--- src/rtl/operand_bypass.sv ---
// Source-operand bypass network with retired-write history and load-use stall FSM.
// Optional BYPASS_STATS_EN adds forward/stall cycle counters (stat_fwd, stat_stall).
module operand_bypass #(
  parameter int XLEN       = 64,
  parameter int HIST_DEPTH = 2,
  parameter int LOAD_LAT   = 1
) (
  input  logic            clk,
  input  logic            reset,
  input  logic            flush,
  input  logic [4:0]      rs1,
  input  logic [4:0]      rs2,
  input  logic [XLEN-1:0] rf_rs1,
  input  logic [XLEN-1:0] rf_rs2,
  input  logic            ex_valid,
  input  logic            ex_is_load,
  input  logic [4:0]      ex_dst,
  input  logic [XLEN-1:0] ex_data,
  input  logic            mem_valid,
  input  logic [4:0]      mem_dst,
  input  logic [XLEN-1:0] mem_data,
  input  logic            mem_busy,
  input  logic            wb_valid,
  input  logic [4:0]      wb_dst,
  input  logic [XLEN-1:0] wb_data,
  output logic [XLEN-1:0] op1,
  output logic [XLEN-1:0] op2,
  output logic            stall
`ifdef BYPASS_STATS_EN
  ,
  output logic [31:0]     stat_fwd,
  output logic [31:0]     stat_stall
`endif
);

  localparam logic       IDLE   = 1'b0;
  localparam logic       STALL  = 1'b1;
  localparam logic [1:0] LAT_M1 = 2'(LOAD_LAT - 1);

  logic            hist_vld_r  [HIST_DEPTH];
  logic [4:0]      hist_dst_r  [HIST_DEPTH];
  logic [XLEN-1:0] hist_data_r [HIST_DEPTH];

  logic [4:0]      src_s [2];
  logic [XLEN-1:0] rf_s  [2];
  logic [XLEN-1:0] opv_s [2];
  logic            hit_s [2];
  logic [XLEN-1:0] hv_s  [2];
  logic            hh_s  [2];

  logic       state_r, state_nx_s;
  logic [1:0] cnt_r, cnt_nx_s;
  logic       hz_s, stall_s;

  assign src_s[0] = rs1;
  assign src_s[1] = rs2;
  assign rf_s[0]  = rf_rs1;
  assign rf_s[1]  = rf_rs2;

  // Per-source operand select; history scanned oldest to newest so slot 0 wins.
  always_comb begin
    for (int s = 0; s < 2; s++) begin
      hh_s[s] = 1'b0;
      hv_s[s] = {XLEN{1'b0}};
      for (int h = HIST_DEPTH - 1; h >= 0; h--) begin
        hh_s[s] = hh_s[s] | (hist_vld_r[h] & (hist_dst_r[h] == src_s[s]));
        hv_s[s] = (hist_vld_r[h] && (hist_dst_r[h] == src_s[s])) ? hist_data_r[h] : hv_s[s];
      end
      if (src_s[s] == 5'd0) begin
        opv_s[s] = {XLEN{1'b0}};
        hit_s[s] = 1'b0;
      end else if (ex_valid && !ex_is_load && (ex_dst == src_s[s])) begin
        opv_s[s] = ex_data;
        hit_s[s] = 1'b1;
      end else if (mem_valid && (mem_dst == src_s[s])) begin
        opv_s[s] = mem_data;
        hit_s[s] = 1'b1;
      end else if (wb_valid && (wb_dst == src_s[s])) begin
        opv_s[s] = wb_data;
        hit_s[s] = 1'b1;
      end else if (hh_s[s]) begin
        opv_s[s] = hv_s[s];
        hit_s[s] = 1'b1;
      end else begin
        opv_s[s] = rf_s[s];
        hit_s[s] = 1'b0;
      end
    end
  end

  assign hz_s = ex_valid & ex_is_load & (ex_dst != 5'd0) & ((ex_dst == rs1) | (ex_dst == rs2));

  // Load-use stall FSM next state; flush overrides everything.
  always_comb begin
    stall_s    = 1'b0;
    state_nx_s = IDLE;
    cnt_nx_s   = 2'd0;
    if (flush) begin
      stall_s    = 1'b0;
      state_nx_s = IDLE;
      cnt_nx_s   = 2'd0;
    end else begin
      case (state_r)
        IDLE: begin
          stall_s = hz_s;
          if (hz_s) begin
            state_nx_s = STALL;
            cnt_nx_s   = LAT_M1;
          end else begin
            state_nx_s = IDLE;
            cnt_nx_s   = 2'd0;
          end
        end
        STALL: begin
          stall_s  = (cnt_r != 2'd0) | mem_busy;
          cnt_nx_s = (cnt_r != 2'd0) ? (cnt_r - 2'd1) : 2'd0;
          if ((cnt_r == 2'd0) && !mem_busy) begin
            state_nx_s = IDLE;
          end else begin
            state_nx_s = STALL;
          end
        end
        default: begin
          stall_s    = 1'b0;
          state_nx_s = IDLE;
          cnt_nx_s   = 2'd0;
        end
      endcase
    end
  end

  // Outputs forced quiet while reset is held.
  always_comb begin
    if (!reset) begin
      op1   = {XLEN{1'b0}};
      op2   = {XLEN{1'b0}};
      stall = 1'b0;
    end else begin
      op1   = opv_s[0];
      op2   = opv_s[1];
      stall = stall_s;
    end
  end

  // FSM state and counter.
  always_ff @(posedge clk or negedge reset) begin
    if (!reset) begin
      state_r <= IDLE;
      cnt_r   <= 2'd0;
    end else begin
      state_r <= state_nx_s;
      cnt_r   <= cnt_nx_s;
    end
  end

  // Retired-write history shift register; flush leaves committed writes intact.
  always_ff @(posedge clk or negedge reset) begin
    if (!reset) begin
      for (int h = 0; h < HIST_DEPTH; h++) begin
        hist_vld_r[h]  <= 1'b0;
        hist_dst_r[h]  <= 5'd0;
        hist_data_r[h] <= {XLEN{1'b0}};
      end
    end else if (wb_valid && (wb_dst != 5'd0)) begin
      for (int h = HIST_DEPTH - 1; h > 0; h--) begin
        hist_vld_r[h]  <= hist_vld_r[h-1];
        hist_dst_r[h]  <= hist_dst_r[h-1];
        hist_data_r[h] <= hist_data_r[h-1];
      end
      hist_vld_r[0]  <= 1'b1;
      hist_dst_r[0]  <= wb_dst;
      hist_data_r[0] <= wb_data;
    end
  end

`ifdef BYPASS_STATS_EN
  // Free-running, wrapping usage counters.
  always_ff @(posedge clk or negedge reset) begin
    if (!reset) begin
      stat_fwd   <= 32'd0;
      stat_stall <= 32'd0;
    end else begin
      if ((hit_s[0] | hit_s[1]) && !stall_s) begin
        stat_fwd <= stat_fwd + 32'd1;
      end
      if (stall_s) begin
        stat_stall <= stat_stall + 32'd1;
      end
    end
  end
`endif

endmodule
--- config.mk ---
export PLATFORM = asap7
export DESIGN_NAME = operand_bypass
export DESIGN_NICKNAME = d
export VERILOG_FILES = /design/src/rtl/operand_bypass.sv
export SDC_FILE = /design/constraint.sdc
export NUM_CORES = 1
export LEC_CHECK = 0
export BUFFER_PORTS_ARGS = -buffer_cell BUFx4_ASAP7_75t_R
export CORE_MARGIN = 1.5
export CORE_UTILIZATION = 55
export CORNER = BC
export CTS_BUF_LIST = BUFx16f_ASAP7_75t_R
export CTS_CLUSTER_DIAMETER = 8
export DETAILED_ROUTE_END_ITERATION = 16
export PLACE_DENSITY = 0.93
export REMOVE_ABC_BUFFERS = 1
export SYNTH_ARGS = -nofsm -noshare
export SYNTH_HDL_FRONTEND = slang
export SYNTH_SLANG_ARGS = --single-unit
--- constraint.sdc ---
# times in ps, capacitances in fF
create_clock -name clk -period 340 [get_ports clk]
set_clock_uncertainty 5 [all_clocks]
set_input_delay 68 -clock clk [delete_from_list [all_inputs] [get_ports clk]]
set_output_delay 68 -clock clk [all_outputs]
set_load 0.5 [all_outputs]
==> impl_results.md, run 1 <==
* Pre-antenna DRT Iters at 4
* Power Density at 8839 mW/mm^2
* Routed len/inst at 3.240 um
* GRT Total Usage at 0.1821
* Register bit total from synthesis at 143
* Worst-Skew Late Latency at 49 ps
* Die Span Y at 23.27 um
* Hold worst-path end: state_r$_DFF_PN0_
* Multi-input logic area at 151.6 sq um
* Failing checks: setup timing
* Synth cell types at 36
* ANT nets after route at 0
* Port bufs at 481
* Syn avg cell area at 0.1201 sq um
* Status: complete, but fails checks
* Initial Util at 0.5584
* DIE AREA at 541.4 sq um
* RSZ-0062 raised after global routing: true
* R2R cell count at 4
* Final Wtd Congestion at 0.6216
* Worst reg2reg startpoint: hist_dst_r[8]$_DFFE_PN0P_
* Tot Pwr at 2.760 mW
* CTS Hold Bufs at 0
* Share of cells above drive strength 1 at 0.5033
* CP required at 267 ps
* Hold crit path type: in -> reg
* FF+latch area at 54.21 sq um
* Final Hold Vio Count at 0
* Via count at 24480
* Reg-to-reg endpoint: hist_dst_r[3]$_DFFE_PN0P_
* Clk root buf: BUFx16f
* Die X at 23.27 um
* CP Capture Type: output pin
* Largest fanout on the critical path at 32
* Fill count at 1638
* # H-tree levels at 4
* Slew Limit Fails at 0
* Core Box Area at 404.6 sq um
* Fmax at 2628 MHz
* Initial DRC count at 857
* Pin count of the biggest net entering global routing at 85
* Min Hold Slack at 24.97 ps
* Cell accounting for the most synthesized area: DFFASRHQNx1
* Hold_sp: flush
* DRC Markers at 0
* Worst Hold Depth at 2
* Synth area leaders: DFFASRHQNx1 (24%), OA211x2 (10%), OA21x2 (9.2%), AO21x1 (8.2%), OR3x1 (7.5%)
* Crit path launch type: input port
* Vias per cell at 9.111
* DP HPWL at 6.096 mm
* Clk buf depth at 2
* Max IR drop VDD at 0.006286 V
* Vias in the first global route at 21650
* Arrival @ worst endpoint at 308 ps
* Yosys top cell area share at 0.2399
* Diodes inserted at 0
* Synth warnings at 1
* I/O pin total at 482
* Total wire length at 8.707 mm
* Max-Cap Viols at 0
* Fin crit period at 380.5 ps
* Pre-CTS setup slack at -26.84 ps
* Synth-to-Final Area Change at 38.20%
* Remaining Overflow, GRT at 0
* Cell Rows at 74
* First-pass GRT wire length at 12.42 mm
* Worst Max-Slew Pin Slew at 269.2 ps
* Slew Limit Headroom at 0.1586
* Critical path class: in -> out
* Syn Inst Count at 1881
* Nets at 2879
* TritonCTS clock tree: done
* FFs w/ async S/R, synth at 1.000
* Reg clk slew, reported paths at 11 ps
* Tcrit/Tclk final at 1.119
* Leakage power at 218.6 nW
* R2R Setup Slk at 217 ps
* Synth Flop Type: DFFASRHQNx1
* Layout Utilization at 0.7717
* CTS buffer count at 17
* Cell area after synthesis at 225.9 sq um
* Setup WS post-layout at -40.55 ps
* Seq/Total Area, Yosys at 0.2399
* Final setup viols at 128
* CTS sink count at 143
-- placed cells by master (no fill, tap or decap), types with 68 or more instances in the layout --
cell / instances
BUFx3: 94
NAND2x1: 131
INVx1: 98
OR4x1: 68
TIEHIx1: 143
OA211x2: 196
BUFx6f: 185
OA21x2: 204
OR3x1: 191
BUFx4: 367
DFFASRHQNx1: 143
AO21x1: 211
-- worst max path at each step --
stage | startpoint | endpoint
after floorplan | wb_dst[2] | hist_data_r[0]$_DFFE_PN0P_
after global placement | rs1[3] | op1[7]
after detailed placement | rs1[3] | op1[37]
after CTS | hist_dst_r[3]$_DFFE_PN0P_ | op1[34]
after global routing | hist_dst_r[8]$_DFFE_PN0P_ | op1[8]
final | rs1[0] | op1[7]
-- cells in the mapped netlist (all sizes together) (2+ instances only) --
library cell  instances
OR2                   5
AND2                 15
BUF                 222
AOI22                 2
OA222                 2
OA211               196
DFFASRHQN           143
OR3                 193
AO22                 58
AND3                 68
OR5                   3
INV                  98
NAND2               138
NOR2                 68
XOR2                 28
AOI21                64
AO222                 2
OR4                  71
AO21                215
XNOR2                10
AOI221               61
AO221                 3
AND5                  3
AND4                  3
OAI21                 3
OA21                204
-- worst max-delay path: stages --
cell,delay [ps]
BUFx4,18
BUFx6f,14
BUFx3,14
XNOR2x2,23
NAND2x1,7
OR4x1,36
BUFx6f,20
OA211x2,46
AO22x2,22
BUFx6f,12
-- cell type report --
class                   count  share of cell area
clock buffers              17             0.01747
clock inverters            15            0.003783
inverters                  98             0.01378
multi-input cells        1417              0.4854
flip-flops and latches    143              0.1736
well taps                 148             0.01382
tie cells                 143             0.02003
repair buffers            706              0.2721
-- per-stage QoR --
stage	instance area (sq um)	TNS, ps	std cells
final	312.2	-3829	2687
after global routing	312.2	-4134	2687
after CTS	307.6	-3022	2674
after detailed placement	288.6	-2607	2595
after global placement	288.6	-2410	2595
after floorplan	214.8	-47743	1801
-- logic make-up (layout without fill, tap and decap cells) --
kind of cell | after synthesis | count (layout) | synth area share
AO/OA/AOI/OAI | 812 | 812 | 0.4116
AND/OR/NAND/NOR | 567 | 567 | 0.2256
buffers and inverters | 320 | 836 | 0.09551
flip-flops | 143 | 143 | 0.2399
XOR/XNOR | 38 | 38 | 0.02711
other | 1 | 143 | 0.0001936
-- timing repair --
| action | 4_1_cts | 5_1_grt |
|---|---|---|
| setup buffers | 26 | 11 |
| gates cloned | 21 | 4 |
| pin swaps | 94 | 130 |
| resized for setup | 208 | 118 |
| setup endpoints to repair | 128 | 128 |
-- sequential cells by signal, summed over array words and instances (netlist names) --
| signal | cells |
|---|---|
| cnt_r | 2 |
| hist_data_r | 128 |
| hist_dst_r | 10 |
| hist_vld_r | 2 |
| state_r | 1 |
-- where the power goes --
group	total (mW)	switching, mW	leakage [nW]	internal [mW]
Combinational	1.26	0.529	195	0.734
Sequential	0.698	0.0927	16.9	0.605
Clock	0.799	0.320	6.38	0.479
Total	2.76	0.941	219	1.82
-- layer usage --
layer	vias up	global-route usage	wire length (um)
M7	-	0	0
M1	8114	-	-
M4	515	0.06807	1703
M5	4	0.06181	523
M3	3369	0.3728	4159
M6	2	0	0
M2	12480	0.3877	2320
Note: power is estimated with default switching activity, not from simulation.
==> run 2, diff against run 1 <==
--- a/config.mk
+++ b/config.mk
@@ -7,13 +7,14 @@
 export LEC_CHECK = 0
 export BUFFER_PORTS_ARGS = -buffer_cell BUFx4_ASAP7_75t_R
 export CORE_MARGIN = 1.5
-export CORE_UTILIZATION = 55
+export CORE_UTILIZATION = 50
 export CORNER = BC
 export CTS_BUF_LIST = BUFx16f_ASAP7_75t_R
 export CTS_CLUSTER_DIAMETER = 8
 export DETAILED_ROUTE_END_ITERATION = 16
-export PLACE_DENSITY = 0.93
+export PLACE_DENSITY = 0.89
 export REMOVE_ABC_BUFFERS = 1
+export SKIP_LAST_GASP = 1
 export SYNTH_ARGS = -nofsm -noshare
 export SYNTH_HDL_FRONTEND = slang
 export SYNTH_SLANG_ARGS = --single-unit
==> constraint.sdc (replaced) <==
# times in ps, capacitances in fF
create_clock -name clk -period 330 [get_ports clk]
set_clock_uncertainty 5 [all_clocks]
set_input_delay 66 -clock clk [delete_from_list [all_inputs] [get_ports clk]]
set_output_delay 66 -clock clk [all_outputs]
set_load 0.5 [all_outputs]
==> run 2 against run 1 <==
Sequential share of layout area down 0.44 points. Critical path depth up 1. Critical endpoint is now op1[54]. Die area rose by 8.7%. First-iteration DRC count fell by 6.9%. Hold slack got worse by 1.3 ps. Final area rose by 2.6%. Combinational power rose by 7%. Clock power about the same. The flow still finishes with violations (setup timing). Power is 3.8% higher.
==> impl_results.md, run 2 (same netlist as run 1, synthesis figures left out) <==
* Grt M2 use at 0.3598
* Pre-antenna DRT Iters at 4
* Vias per cell at 8.965
* Vias in the first global route at 21760
* Die X at 24.26 um
* Diodes inserted at 0
* CP required at 259 ps
* Most common cell after layout, fill and taps aside: BUFx4
* DRC Markers at 0
* Max IR drop VDD at 0.005241 V
* CP Capture Type: output pin
* Initial DRC count at 798
* M3 Usage GRT at 0.3401
* Gr busiest metal: M2
* Final Wtd Congestion at 0.6067
* Pre-CTS setup slack at -38.99 ps
* CP peak stage delay at 36 ps
* TritonCTS clock tree: done
* FF+latch area at 54.21 sq um
* Total wire length at 9.087 mm
* Worst Max-Slew Pin Slew at 185.3 ps
* I/O pin total at 482
* Core Box Area at 446.9 sq um
* Final setup viols at 128
* Setup TNS at -4973 ps
* Largest fanout on the critical path at 33
* Cell Rows at 78
* Slew Limit Headroom at 0.4209
* DIE AREA at 588.4 sq um
* Cell Count, Final, Fillers Out at 2735
* Max reg flops at 128
* Setup WS post-layout at -48.03 ps
* Clk root buf: BUFx16f
* CP max-delay cell: OR4x1
* Largest Register: hist_data_r
* Die Span Y at 24.26 um
* Clk buf depth at 2
* Port bufs at 481
* Via count at 24520
* Min Hold Slack at 23.63 ps
* Initial Util at 0.5055
* Failing checks: setup timing
* Remaining Overflow, GRT at 0
* Arrival @ worst endpoint at 307 ps
* GRT Total Usage at 0.1696
* Area post-placement at 288.9 sq um
* Crit path launch type: input port
* Pin count of the biggest net entering global routing at 78
* Placed instance count at 2607
* First-pass GRT wire length at 12.63 mm
* Final Cell Area at 320.3 sq um
* Nets at 2920
* Max-Cap Viols at 0
* Status: complete, but fails checks
* CTS buffer count at 17
* R2R Setup Slk at 194 ps
* Synth-to-Final Area Change at 41.76%
* DP HPWL at 6.033 mm
* Power Density at 8944 mW/mm^2
* RSZ-0062 raised after global routing: true
* ANT nets after route at 0
* Hold crit path type: in -> reg
* Final Hold Vio Count at 0
* CTS sink count at 143
* Critical path class: in -> out
* # H-tree levels at 4
* Layout Utilization at 0.7165
* Share of cells above drive strength 1 at 0.5196
* Multi-input logic area at 153.0 sq um
* Fin crit period at 378.0 ps
* Critical path, cell by cell: BUFx4 > BUFx3 > BUFx3 > INVx1 > AO221x2 > BUFx12f > OR4x1 > OA211x2 > NAND2x1 > AO22x2 > BUFx4
* Fill count at 1899
* Slew Limit Fails at 0
* Leakage power at 233.2 nW
* CTS Hold Bufs at 0
* Most frequent cells in the layout: BUFx4 (400), AO21x1 (211), OA21x2 (204), OA211x2 (196), OR3x1 (191)
* Largest registers: hist_data_r x128, hist_dst_r x10
* Routed len/inst at 3.322 um
* M4 Resource Use GR at 0.06796
* Fmax at 2645 MHz
* Worst-Skew Late Latency at 48 ps
* Tcrit/Tclk final at 1.146
* Reg clk slew, reported paths at 12 ps
* Tot Pwr at 2.864 mW
## run 2: changes by cell type in the layout (fill, tap and decap cells not counted), sizes merged
cell	change
INV	-1
BUF	+40
NAND2	+1
## run 2: area by class of cell
class	instances	area share
clock buffer	17	0.01703
clock inverter	14	0.003005
inverter	98	0.01343
multi-input combinational	1418	0.4777
sequential	143	0.1693
tap	156	0.01420
tie	143	0.01953
timing repair buffer	746	0.2858
## run 2: power breakdown
part | leakage [nW] | internal (mW) | switching (mW)
logic | 210 | 0.785 | 0.561
registers | 16.9 | 0.623 | 0.0954
clock network | 6.16 | 0.487 | 0.313
total | 233 | 1.90 | 0.969
## run 2: metal layers
layer / vias up / wire length, um
M7: - / 4
M6: 2 / 10
M5: 12 / 544
M4: 509 / 1755
M3: 3164 / 4291
M2: 12640 / 2481
M1: 8196 / -
## run 2: final timing paths
check / cells past startpoint / endpoint / start
hold / removal: 2 / state_r$_DFF_PN0_ / flush
max in group asynchronous: 3 / hist_data_r[120]$_DFFE_PN0P_ / reset
min in group asynchronous: 2 / hist_dst_r[1]$_DFFE_PN0P_ / reset
setup reg to reg: 4 / hist_dst_r[4]$_DFFE_PN0P_ / hist_dst_r[9]$_DFFE_PN0P_
hold reg to reg: 1 / hist_data_r[8]$_DFFE_PN0P_ / hist_data_r[8]$_DFFE_PN0P_
setup / recovery: 11 / op1[54] / rs1[2]
## run 2: critical path, delay by kind of cell
family	cells	cell delay, ps
AO/OA/AOI/OAI	3	77
buffers and inverters	6	88
AND/OR/NAND/NOR	2	45
## run 2: what timing repair did
| item | CTS | global route |
|---|---|---|
| setup endpoints to repair | 128 | 128 |
| resized for setup | 264 | 128 |
| setup buffers | 32 | 27 |
| cloned | 31 | 18 |
| pin swaps | 142 | 192 |
==> run 3, diff against run 2 <==
--- a/config.mk
+++ b/config.mk
@@ -7,12 +7,12 @@
 export LEC_CHECK = 0
 export BUFFER_PORTS_ARGS = -buffer_cell BUFx4_ASAP7_75t_R
 export CORE_MARGIN = 1.5
-export CORE_UTILIZATION = 50
+export CORE_UTILIZATION = 35
 export CORNER = BC
 export CTS_BUF_LIST = BUFx16f_ASAP7_75t_R
 export CTS_CLUSTER_DIAMETER = 8
 export DETAILED_ROUTE_END_ITERATION = 16
-export PLACE_DENSITY = 0.89
+export PLACE_DENSITY = 0.69
 export REMOVE_ABC_BUFFERS = 1
 export SKIP_LAST_GASP = 1
 export SYNTH_ARGS = -nofsm -noshare
==> run 3 against run 2 <==
The flow still finishes with violations (setup timing). Worst setup slack got worse by 5.8 ps. Hold slack got worse by 0.93 ps. Register-to-register slack improved by 11 ps. Sequential share of layout area increased by 0.14 points. Via count decreased by 2.0%. Critical path depth decreased by 2. Sequential power decreased by 0.6%. Die area increased by 37%. Core utilization decreased by 22 points. Wire length increased by 2.2%.
==> impl_results.md, run 3 (same netlist as run 1, synthesis figures left out) <==
* Worst reg2reg startpoint: hist_dst_r[0]$_DFFE_PN0P_
* Routed len/inst at 3.325 um
* Clk buf depth at 2
* Leakage power at 223.9 nW
* Slew Limit Headroom at 0.1339
* Pin count of the biggest net entering global routing at 76
* Core Box Area at 637.3 sq um
* Port bufs at 481
* Most frequent cells in the layout: BUFx4 (378), AO21x1 (211), OA21x2 (204), OA211x2 (196), OR3x1 (191)
* Share of cells above drive strength 1 at 0.5125
* Die Span Y at 28.41 um
* Fin crit period at 383.9 ps
* GRT Total Usage at 0.1295
* RSZ-0062 raised after global routing: true
* DIE AREA at 806.9 sq um
* Nets at 2900
* Fmax at 2605 MHz
* Layout Utilization at 0.4984
* Reg-to-reg endpoint: hist_dst_r[0]$_DFFE_PN0P_
* Worst-Skew Late Latency at 50 ps
* R2R Setup Slk at 205 ps
* Largest registers: hist_data_r x128, hist_dst_r x10
* Setup WS post-layout at -53.87 ps
* Pre-CTS setup slack at -43.68 ps
* Initial DRC count at 521
* CTS sink count at 143
* Arrival @ worst endpoint at 313 ps
* Critical path endpoint: op2[3]
* I/O pin total at 482
* Final Hold Vio Count at 0
* Cell Count, Final, Fillers Out at 2793
* R2R cell count at 4
* DP HPWL at 6.704 mm
* Max reg flops at 128
* TritonCTS clock tree: done
* Vias per cell at 8.600
* CTS buffer count at 17
* Critical path class: reg -> out
* Synth-to-Final Area Change at 40.61%
* Hold crit path type: in -> async
* Placed instance count at 2693
* First-pass GRT wire length at 12.97 mm
* Initial Util at 0.3545
* Final Cell Area at 317.7 sq um
* CP required at 259 ps
* Tcrit/Tclk final at 1.163
* Power Density at 8996 mW/mm^2
* Min Hold Slack at 22.70 ps
* ANT nets after route at 0
* Die X at 28.41 um
* Final Wtd Congestion at 0.5875
* Most common cell after layout, fill and taps aside: BUFx4
* Final setup viols at 128
* Slew Limit Fails at 0
* Remaining Overflow, GRT at 0
* Worst Max-Slew Pin Slew at 277.1 ps
* Setup crit start: hist_dst_r[8]$_DFFE_PN0P_
* Max-Cap Viols at 0
* CTS Hold Bufs at 0
* Area post-placement at 292.8 sq um
* Vias in the first global route at 21080
* Largest Register: hist_data_r
* Cell Rows at 93
* Total wire length at 9.286 mm
* DRC Markers at 0
* Pre-antenna DRT Iters at 4
* Diodes inserted at 0
* Largest fanout on the critical path at 27
* Reg clk slew, reported paths at 11 ps
* # H-tree levels at 4
* Via count at 24020
* Crit path launch type: flop
* Clk root buf: BUFx16f
* Failing checks: setup timing
* Max IR drop VDD at 0.004888 V
* CP Capture Type: output pin
* Status: complete, but fails checks
[run 3: cell count changes in the layout (fill, tap and decap cells not counted), sizes merged]
cell   before  now
BUF       763  744
INV       112  113
NAND2     139  138
[run 3: power by group]
group | total, mW | switching [mW] | internal, mW
Clock | 0.829 | 0.335 | 0.494
Sequential | 0.715 | 0.0916 | 0.624
Combinational | 1.31 | 0.548 | 0.765
Total | 2.86 | 0.974 | 1.88
[run 3: what timing repair did]
item / CTS / global route
resized for setup: 156 / 174
pin swaps: 107 / 271
setup buffers: 20 / 24
setup endpoints to repair: 128 / 128
gates cloned: 18 / 11
[run 3: worst max-delay path, cell delays in order (launching register included)]
cell and delay (ps):
DFFASRHQNx1 54, BUFx3 21, XOR2x2 25, AND5x2 30
NAND2x2 14, BUFx6f 20, OA21x2 25, AOI221x1 11
OA211x2 23, BUFx4 17
[run 3: worst min path at each step]
stage | from | end | slack, ps | cells past startpoint
4_1_cts | flush | state_r$_DFF_PN0_ | 17 | 2
5_1_grt | reset | hist_dst_r[8]$_DFFE_PN0P_ | 22 | 2
2_1_floorplan | hist_data_r[10]$_DFFE_PN0P_ | hist_data_r[10]$_DFFE_PN0P_ | 35 | 1
6_report | reset | hist_dst_r[8]$_DFFE_PN0P_ | 23 | 2
3_5_place_dp | hist_data_r[8]$_DFFE_PN0P_ | hist_data_r[8]$_DFFE_PN0P_ | 36 | 1
3_3_place_gp | hist_data_r[36]$_DFFE_PN0P_ | hist_data_r[36]$_DFFE_PN0P_ | 36 | 1
[run 3: per-stage QoR]
stage          TNS (ps)  power, mW
2_1_floorplan    -49623      1.405
3_3_place_gp      -3899      1.872
3_5_place_dp      -4082      1.879
4_1_cts           -5197      2.790
5_1_grt           -6087      2.926
6_report          -5356      2.858
[run 3: area by class of cell]
class / instances / area, sq um
Sequential cell: 143 / 54.21
Tie cell: 143 / 6.255
Inverter: 98 / 4.301
Clock inverter: 15 / 1.196
Timing Repair Buffer: 727 / 87.44
Clock buffer: 17 / 5.453
Multi-Input combinational cell: 1417 / 152.0
Fill cell: 3186 / 319.6
Tap cell: 233 / 6.794
[run 3: metal layers]
metal	GRT usage	vias up	share of wire	wire, um
M4	0.05295	369	0.16	1440
M5	0.04017	0	0.053	492
M6	0	0	0	0
M3	0.2538	2515	0.46	4296
M1	-	8155	-	-
M2	0.2875	12980	0.33	3056
M7	0	-	0	0
